File: src/rtl/nbr_pkg.sv
// Shared types and helpers for the neuron buffer rotator.
// FSM encoding and the role-rotation index function.
package nbr_pkg;

   typedef enum logic [1:0] {
      RUN    = 2'd0,
      DRAIN  = 2'd1,
      COMMIT = 2'd2
   } nbr_state_e;

   function automatic int unsigned nbr_next(
      input int unsigned idx,
      input int unsigned nb
   );
      return (idx + 1 >= nb) ? 0 : idx + 1;
   endfunction

endpackage

File: src/rtl/nbr_role_mux.sv
// Combinational bank routing for the read and write roles.
// NBR_POOL_EN adds the pooling mux on the partial-sum operand.
module nbr_role_mux
   import nbr_pkg::*;
#(
   parameter int NB  = 2,
   parameter int WD  = 64,
   parameter int A   = 7,
   parameter int IOW = 19,
   parameter int BW  = 1
) (
   input  logic [BW-1:0]     i_r,
   input  logic [BW-1:0]     i_w,
   input  logic              i_do_pool,
   input  logic              i_commit,
   input  logic [A-1:0]      i_rd_addr,
   input  logic [A-1:0]      i_wr_addr,
   input  logic              i_rd_we,
   input  logic              i_wr_we,
   input  logic [WD-1:0]     i_pool,
   input  logic [IOW-1:0]    i_io_in,
   input  logic [NB*WD-1:0]  i_bank_dout,
   output logic [NB*A-1:0]   o_bank_addr,
   output logic [NB-1:0]     o_bank_we,
   output logic [NB*WD-1:0]  o_bank_din,
   output logic [NB*IOW-1:0] o_bank_io_in,
   output logic [WD-1:0]     o_nbuf,
   output logic [WD-1:0]     o_psum
);

   logic [WD-1:0] w_rd_data;
   logic [WD-1:0] w_wr_data;

   always_comb begin
      o_bank_addr  = '0;
      o_bank_we    = '0;
      o_bank_din   = '0;
      o_bank_io_in = '0;
      w_rd_data    = '0;
      w_wr_data    = '0;
      for (int b = 0; b < NB; b++) begin
         if (BW'(b) == i_r) begin
            o_bank_addr[b*A +: A]      = i_rd_addr;
            o_bank_we[b]               = i_rd_we & ~i_commit;
            o_bank_io_in[b*IOW +: IOW] = i_io_in;
            w_rd_data                  = i_bank_dout[b*WD +: WD];
         end else if (BW'(b) == i_w) begin
            o_bank_addr[b*A +: A]   = i_wr_addr;
            o_bank_we[b]            = i_wr_we & ~i_commit;
            o_bank_din[b*WD +: WD]  = i_pool;
            w_wr_data               = i_bank_dout[b*WD +: WD];
         end
      end
   end

   assign o_nbuf = w_rd_data;

`ifdef NBR_POOL_EN
   assign o_psum = i_do_pool ? w_rd_data : w_wr_data;
`else
   logic w_unused_pool;
   assign w_unused_pool = i_do_pool;
   assign o_psum        = w_wr_data;
`endif

endmodule

File: src/rtl/neuron_buffer_rotator.sv
// Role controller for NB neuron buffer banks with drained swap.
// Define NBR_POOL_EN to honour doPooling on the partial-sum path.
module neuron_buffer_rotator
   import nbr_pkg::*;
#(
   parameter int NB           = 2,
   parameter int DEPTH        = 2,
   parameter int D            = 1 << DEPTH,
   parameter int W            = 16,
   parameter int A            = 7,
   parameter int DRAIN_CYCLES = 3,
   parameter int BW           = (NB > 2) ? 2 : 1
) (
   input  logic                          clk,
   input  logic                          rstn,
   input  logic                          swapReq,
   output logic                          swapAck,
   output logic                          busy,
   input  logic                          doPooling,
   input  logic [A-1:0]                  readBuffAddress,
   input  logic [A-1:0]                  writeBuffAddress,
   input  logic                          nRWrite,
   input  logic                          nWWrite,
   output logic [NB*A-1:0]               bankAddress,
   output logic [NB-1:0]                 bankWrite,
   input  logic [NB*W*D-1:0]             bankDataOut,
   output logic [NB*W*D-1:0]             bankDataIn,
   input  logic [W*D-1:0]                fromPoolUnitOut,
   output logic [W*D-1:0]                toConvUnitNBuffIn,
   output logic [W*D-1:0]                toConvUnitPartialSum,
   input  logic [W+DEPTH:0]              ioIn,
   output logic [W-1:0]                  ioOut,
   output logic [NB*(W+DEPTH+1)-1:0]     bankIoIn,
   input  logic [NB*W-1:0]               bankIoOut,
   output logic [BW-1:0]                 readSel,
   output logic [BW-1:0]                 writeSel,
   output logic [7:0]                    layerCount
);

   localparam logic [3:0] DC = 4'(DRAIN_CYCLES);

   nbr_state_e    r_state, w_state_nxt;
   logic [3:0]    r_cnt, w_cnt_nxt;
   logic [BW-1:0] r_sel;
   logic [BW-1:0] w_wsel;
   logic [7:0]    r_layer;
   logic [W-1:0]  r_io_out;
   logic [W-1:0]  w_io_sel;
   logic          w_commit;

   assign w_wsel   = BW'(nbr_next(32'(r_sel), NB));
   assign w_commit = (r_state == COMMIT);

   always_comb begin
      w_state_nxt = r_state;
      w_cnt_nxt   = r_cnt;
      unique case (r_state)
         RUN: begin
            if (swapReq) begin
               w_state_nxt = DRAIN;
               w_cnt_nxt   = DC;
            end
         end
         // A pool write restarts the flush window.
         DRAIN: begin
            if (nWWrite)
               w_cnt_nxt = DC;
            else if (r_cnt == 4'd0)
               w_state_nxt = COMMIT;
            else
               w_cnt_nxt = r_cnt - 4'd1;
         end
         COMMIT:  w_state_nxt = RUN;
         default: w_state_nxt = RUN;
      endcase
   end

   always_comb begin
      w_io_sel = '0;
      for (int b = 0; b < NB; b++)
         if (BW'(b) == r_sel)
            w_io_sel = bankIoOut[b*W +: W];
   end

   always_ff @(posedge clk or negedge rstn) begin
      if (!rstn) begin
         r_state  <= RUN;
         r_cnt    <= '0;
         r_sel    <= '0;
         r_layer  <= '0;
         r_io_out <= '0;
      end else begin
         r_state  <= w_state_nxt;
         r_cnt    <= w_cnt_nxt;
         r_io_out <= w_io_sel;
         if (w_commit) begin
            r_sel   <= w_wsel;
            r_layer <= r_layer + 8'd1;
         end
      end
   end

   assign swapAck    = w_commit;
   assign busy       = (r_state != RUN);
   assign readSel    = r_sel;
   assign writeSel   = w_wsel;
   assign layerCount = r_layer;
   assign ioOut      = r_io_out;

   nbr_role_mux #(
      .NB  (NB),
      .WD  (W*D),
      .A   (A),
      .IOW (W+DEPTH+1),
      .BW  (BW)
   ) u_mux (
      .i_r          (r_sel),
      .i_w          (w_wsel),
      .i_do_pool    (doPooling),
      .i_commit     (w_commit),
      .i_rd_addr    (readBuffAddress),
      .i_wr_addr    (writeBuffAddress),
      .i_rd_we      (nRWrite),
      .i_wr_we      (nWWrite),
      .i_pool       (fromPoolUnitOut),
      .i_io_in      (ioIn),
      .i_bank_dout  (bankDataOut),
      .o_bank_addr  (bankAddress),
      .o_bank_we    (bankWrite),
      .o_bank_din   (bankDataIn),
      .o_bank_io_in (bankIoIn),
      .o_nbuf       (toConvUnitNBuffIn),
      .o_psum       (toConvUnitPartialSum)
   );

endmodule

File: config.mk
export PLATFORM = asap7
export DESIGN_NAME = neuron_buffer_rotator
export DESIGN_NICKNAME = d
export VERILOG_FILES = /design/src/rtl/nbr_pkg.sv /design/src/rtl/nbr_role_mux.sv /design/src/rtl/neuron_buffer_rotator.sv
export SDC_FILE = /design/constraint.sdc
export NUM_CORES = 1
export LEC_CHECK = 0
export ABC_AREA = 1
export BUFFER_PORTS_ARGS = -buffer_cell BUFx4_ASAP7_75t_R
export CAP_MARGIN = 15
export CORE_AREA = 0.5 0.5 20.2 20.4
export CORNER = BC
export DETAILED_ROUTE_END_ITERATION = 7
export DIE_AREA = 0 0 20.7 20.9
export PLACE_DENSITY = 0.47
export SETUP_SLACK_MARGIN = 20.0
export SLEW_MARGIN = 20
export SYNTH_ARGS = -nofsm -noshare
export SYNTH_HDL_FRONTEND = slang
export SYNTH_SLANG_ARGS = --single-unit
File: constraint.sdc
# times in ps, capacitances in fF
create_clock -name clk -period 150 [get_ports clk]
set_input_delay 7.5 -clock clk [delete_from_list [all_inputs] [get_ports clk]]
set_output_delay 7.5 -clock clk [all_outputs]
set_load 0.5 [all_outputs]
==> results.cfg, run 1 <==
[pwr]
cellLeakagePower_nw = 114
pwr-share-comb = 0.886
fin_total_pwr_mw = 6.31
vdd_drop_max_v = 0.00755
netSwitchingFraction = 0.326
seqPwrFrac = 0.070
p_int_mw = 4.25
p_per_area_mw_per_mm2 = 43200
p_sw_mw = 2.05
clkPwrFrac = 0.044

[placement]
place_ws_ps = -15.8
dp_hpwl_um = 2830
io_buffers = 599
gp_congestion = 0.660
dp_cells = 1410

[synth]
yosysUniqueCellTypes = 24
synth_common_cells = AND2x2 (328), AO21x1 (161), BUFx2 (35)
yosysTopAreaCell = AND2x2
netlist_area_um2 = 66.1
ys_async_sr_fraction = 1.00
yosysWarnings = 1
synth_top_area_share = 0.434
synthCells = 659
synth-seq-cells = 31
yosysSeqAreaShare = 0.178
postSynthAreaPerCell_um2 = 0.100
synth_most_common_cell = AND2x2
synthTopCellsByArea = AND2x2 (43%), AO21x1 (21%), DFFASRHQNx1 (18%)
synthFlopType = DFFASRHQNx1

[critical_path]
cp.depth = 5
crit_path_end_kind = output port
crit_required_ps = 143
crit_type = reg -> out
reg2reg_depth = 6
reg2reg_from = readSel$_DFFE_PN0P_
worstPathBufferInverterCount = 3
cp_top_family = buffers and inverters
crit_arrival_ps = 205
slowest_delay_ps = 53
reg2reg_slack_ps = -27
startpoint = readSel$_DFFE_PN0P_
slowest_stage = DFFASRHQNx1
r2r_end = readSel$_DFFE_PN0P_
cp_cell_sequence = BUFx6f -> BUFx12f -> AND2x2 -> AO21x1 -> BUFx4f
endpoint = toConvUnitNBuffIn[59]
start_kind = flip-flop
cp_max_fo = 32

[route]
ant_nets = 0
route.detailed.drc = 0
avgRoutedWirePerCell_um = 2.29
via_count = 8612
viasPerCell = 5.82
wl_um = 3390
dr.pass1.iters = 2
drt_iter0_markers = 84

[hold_path]
hp-class = in -> reg

[job]
drv_cap = 0

[global_route]
busiest_layer = M2
track_usage = 0.0899
grt_max_degree = 42
m4_usage = 0.0790
m2_usage = 0.165
grt_first_pass_wirelength_um = 4860
grt_pass1_vias = 8619
grt_use_m3 = 0.160
grt_overflow = 0

[finish]
syn_to_final_growth_pct = 121
drive_above_1_share = 0.781
final_nets = 1595
diodes = 0
fin_cells = 1479

[run_status]
violations = setup timing
status = complete, but fails checks

[floorplan]
core_area_um2 = 387
fp.dieW_um = 20.7
initial_core_util = 0.171
dieArea_um2 = 433
die_y_um = 20.9
ioPinCount = 601
rows = 73

[clock_tree]
cts_root_buffer = BUFx4
tritoncts = built
h-tree-depth = 2
cts.sinks = 31
cts_made_buffers = 5
clkTransAtPathRegs_ps = 16
clockBufferDepth = 2
clock_latency_ps = 41

[timing]
drv_slew = 0
min_period_ps = 213
rsz0062_at_grt = yes
max_freq_mhz = 4700
skew_ps = 2.00
post-route-period-util = 1.42
worst_pin_slew_ps = 116
relSlewSlack = 0.638
worst_slack_ps = -62.6
final.setup.tns_ps = -15768
finalHoldViolCount = 0
setup_viol = 325
holdWs_ps = 5.86
[layer usage]
layer,routed length (µm),part of all wire,vias up
M1,-,-,3375
M2,1100,0.32,4081
M3,1380,0.41,794
M4,575,0.17,360
M5,335,0.099,2
M6,1,0.00029,0
M7,0,0,-
[power groups by stage]
stage | clock network, mW | logic, mW | registers [mW]
final | 0.278 | 5.59 | 0.441
after global routing | 0.295 | 5.83 | 0.445
after CTS | 0.287 | 5.51 | 0.441
after detailed placement | 0 | 5.16 | 0.446
after global placement | 0 | 5.19 | 0.445
after floorplan | 0 | 2.89 | 0.447
[area by class of cell]
type                            instances  area (µm²)
Multi-Input combinational cell        536        53.7
Tap cell                              146        4.26
Tie cell                               31        1.36
Timing Repair inverter                  1      0.0875
Timing Repair Buffer                  689        72.0
Sequential cell                        31        11.8
Clock inverter                          1      0.0729
Clock buffer                            7       0.919
Fill cell                            2019         241
Inverter                               37        1.84
[through the flow]
stage                     utilization  cell area, µm²
after floorplan                     -            73.8
after global placement          0.351             136
after detailed placement        0.351             136
after CTS                       0.372             144
after global routing            0.377             146
final                           0.377             146
[logic make-up (layout without fill, tap and decap cells)]
group	after synthesis	after routing	share of synthesized area
compound gates	169	169	0.227
simple gates	361	361	0.489
xor+xnor	6	6	0.0150
flops	31	31	0.178
other cells	1	31	0.000662
buf+inv	91	735	0.0911
[flip-flops by register name (all words and copies together) (netlist names)]
register / flops
readSel: 1
r_state: 2
ioOut: 16
r_cnt: 4
layerCount: 8
[worst min-delay path by stage]
stage,from,slack (ps),cells after the start,end
after floorplan,rstn,-9,0,ioOut[0]$_DFF_PN0_
after global placement,rstn,21,1,ioOut[4]$_DFF_PN0_
after detailed placement,rstn,21,1,ioOut[4]$_DFF_PN0_
after CTS,bankIoOut[11],5,4,ioOut[11]$_DFF_PN0_
after global routing,bankIoOut[11],4,4,ioOut[11]$_DFF_PN0_
final,bankIoOut[11],6,4,ioOut[11]$_DFF_PN0_
[cells in the final DEF, fill, tap and decap left out, types with 2 or more instances in the layout]
master	count
AND2x2	235
AND2x4	93
AND3x1	3
AO21x1	161
AOI21x1	5
BUFx12f	13
BUFx2	50
BUFx3	12
BUFx4	559
BUFx4f	47
BUFx6f	13
DFFASRHQNx1	31
INVx1	33
INVx4	2
NAND2x1	7
NAND2x2	2
NAND3x1	2
NOR2x1	11
NOR2x2	4
NOR3x1	3
OAI21x1	2
TIEHIx1	31
XOR2x1	2
XOR2x2	4
[repair_timing]
action | in CTS | in global routing
pin swaps | 29 | 20
hold buffers | 50 | 0
endpoints found under the hold margin | 47 | 0
gates cloned | 2 | 5
setup endpoints to repair | 348 | 351
setup buffers | 4 | 0
resized for setup | 82 | 34
[tightest hold or removal path, stage by stage]
cell and delay [ps]:
BUFx2 11, BUFx4 17, AND2x2 13, AO21x1 12
Power figures use the tool's default switching activity.
==> run 2: changes to the inputs <==
GPL_TIMING_DRIVEN = 0   (was not set)
==> run 2 against run 1 <==
Against the previous run:
- the run still ends with setup timing unresolved
- worst setup slack improved by 6.6 ps
- die area unchanged
- global-route usage rose by 1.2 points
- cell count is 1.8% higher
- fmax rose by 3.2%
- largest power group unchanged
- flip-flop and latch count unchanged
- hold slack improved by 0.29 ps
- count of clock-buffer cells in the layout did not move
- first-iteration DRC count decreased by 15%
==> results.cfg, run 2 (same netlist as run 1, synthesis figures left out) <==
[pwr]
cellLeakagePower_nw = 122
fin_total_pwr_mw = 6.84
vdd_drop_max_v = 0.00771
p_per_area_mw_per_mm2 = 45300

[timing]
setup_viol = 325
drv_slew = 0
min_period_ps = 206
rsz0062_at_grt = yes
finalHoldViolCount = 0
worst_pin_slew_ps = 107
post-route-period-util = 1.37
skew_ps = 2.06
worst_slack_ps = -56.0
max_freq_mhz = 4850
relSlewSlack = 0.664
final.setup.tns_ps = -15778

[route]
viasPerCell = 5.84
route.detailed.drc = 0
wl_um = 3800
drt_iter0_markers = 71
ant_nets = 0
dr.pass1.iters = 4
avgRoutedWirePerCell_um = 2.52
via_count = 8782

[job]
drv_cap = 0

[clock_tree]
clock_latency_ps = 40
cts.sinks = 31
cts_made_buffers = 5
clkTransAtPathRegs_ps = 16
clockBufferDepth = 2
tritoncts = built
h-tree-depth = 2
cts_root_buffer = BUFx4

[finish]
final_cell_mix = BUFx4 (551), AND2x2 (256), AO21x1 (161)
drive_above_1_share = 0.785
layout_commonest_cell = BUFx4
syn_to_final_growth_pct = 128
diodes = 0
largest_register_ff_count = 16
final_nets = 1622

[critical_path]
start_kind = flip-flop
crit_arrival_ps = 198
crit_type = reg -> out
crit_path_end_kind = output port
crit_required_ps = 143
cp_max_fo = 8

[run_status]
violations = setup timing
status = complete, but fails checks

[global_route]
track_usage = 0.102
grt_first_pass_wirelength_um = 5410
grt_pass1_vias = 9090
grt_overflow = 0
grt_max_degree = 32

[floorplan]
die_y_um = 20.9
initial_core_util = 0.171
core_area_um2 = 387
rows = 73
dieArea_um2 = 433
fp.dieW_um = 20.7
ioPinCount = 601

[placement]
dp_hpwl_um = 3240
io_buffers = 599
gp_congestion = 0.609

[hold_path]
hp-class = in -> reg
==> run 2: changes by cell type in the layout (fill, tap and decap cells not counted), moves of 8 or more <==
cell,previous run,this run
BUFx4f,47,12
AND2x2,235,256
BUFx6f,13,71
AND2x4,93,72
BUFx12f,13,22
BUFx4,559,551
==> run 2: what timing repair did <==
item | CTS | global route
hold buffers | 50 | 0
endpoints found under the hold margin | 47 | 0
endpoints found under the setup margin | 347 | 349
setup buffers | 5 | 0
resized for setup | 189 | 13
pin swaps | 39 | 35
gates cloned | 9 | 0
==> run 2: path summary, 6_finish.rpt <==
path / start / to / slack (ps) / cells after the start
worst min register to register: layerCount[7]$_DFFE_PN0P_ / layerCount[7]$_DFFE_PN0P_ / 42 / 1
min in group asynchronous: rstn / ioOut[5]$_DFF_PN0_ / 10 / 3
worst max register to register: r_state[1]$_DFFE_PN0P_ / layerCount[6]$_DFFE_PN0P_ / -14 / 6
max in group asynchronous: rstn / layerCount[7]$_DFFE_PN0P_ / 116 / 3
worst min-delay path: bankIoOut[10] / ioOut[10]$_DFF_PN0_ / 6 / 4
worst max-delay path: readSel$_DFFE_PN0P_ / bankDataIn[16] / -56 / 7
==> run 2: report_power, final <==
part | internal, mW | switching [mW] | total (mW)
logic | 4.10 | 2.03 | 6.13
registers | 0.390 | 0.0543 | 0.445
clock network | 0.154 | 0.109 | 0.263
total | 4.64 | 2.19 | 6.84
==> run 2: metal layers <==
layer / wire length (µm) / vias to the layer above / share of wire / GRT usage
M7: 0 / - / 0 / 0
M6: 1 / 0 / 0.00026 / 0
M5: 346 / 6 / 0.091 / 0.0477
M4: 637 / 362 / 0.17 / 0.0872
M3: 1550 / 803 / 0.41 / 0.183
M2: 1260 / 4183 / 0.33 / 0.190
M1: - / 3428 / - / -
==> run 2: area by class of cell <==
type,count,area [µm²]
timing repair buffer,663,69.5
buffer,54,8.84
fill,2091,237
sequential,31,11.8
multi-input combinational,536,52.5
tap,146,4.26
inverter,37,1.79
tie,31,1.36
clock buffer,7,0.919
==> run 2: worst max-delay path, cell delays in order, from the launching register on <==
cell	delay, ps
DFFASRHQNx1	46
BUFx6f	20
INVx5	9
BUFx12f	15
BUFx12f	15
BUFx12f	15
AND2x4	15
BUFx6f	11
==> run 2: through the flow <==
| stage | cell area [µm²] | setup slack, ps | hold slack [ps] | utilization | instances |
|---|---|---|---|---|---|
| 3_3_place_gp | 139 | -21.1 | 21.0 | 0.359 | 1434 |
| 3_5_place_dp | 139 | -22.3 | 20.3 | 0.359 | 1434 |
| 5_1_grt | 151 | -65.4 | 4.92 | 0.389 | 1505 |
| 6_report | 151 | -56.0 | 6.15 | 0.389 | 1505 |
| 4_1_cts | 150 | -56.8 | 5.17 | 0.388 | 1505 |
| 2_1_floorplan | 73.8 | 0.302 | -9.40 | - | 689 |
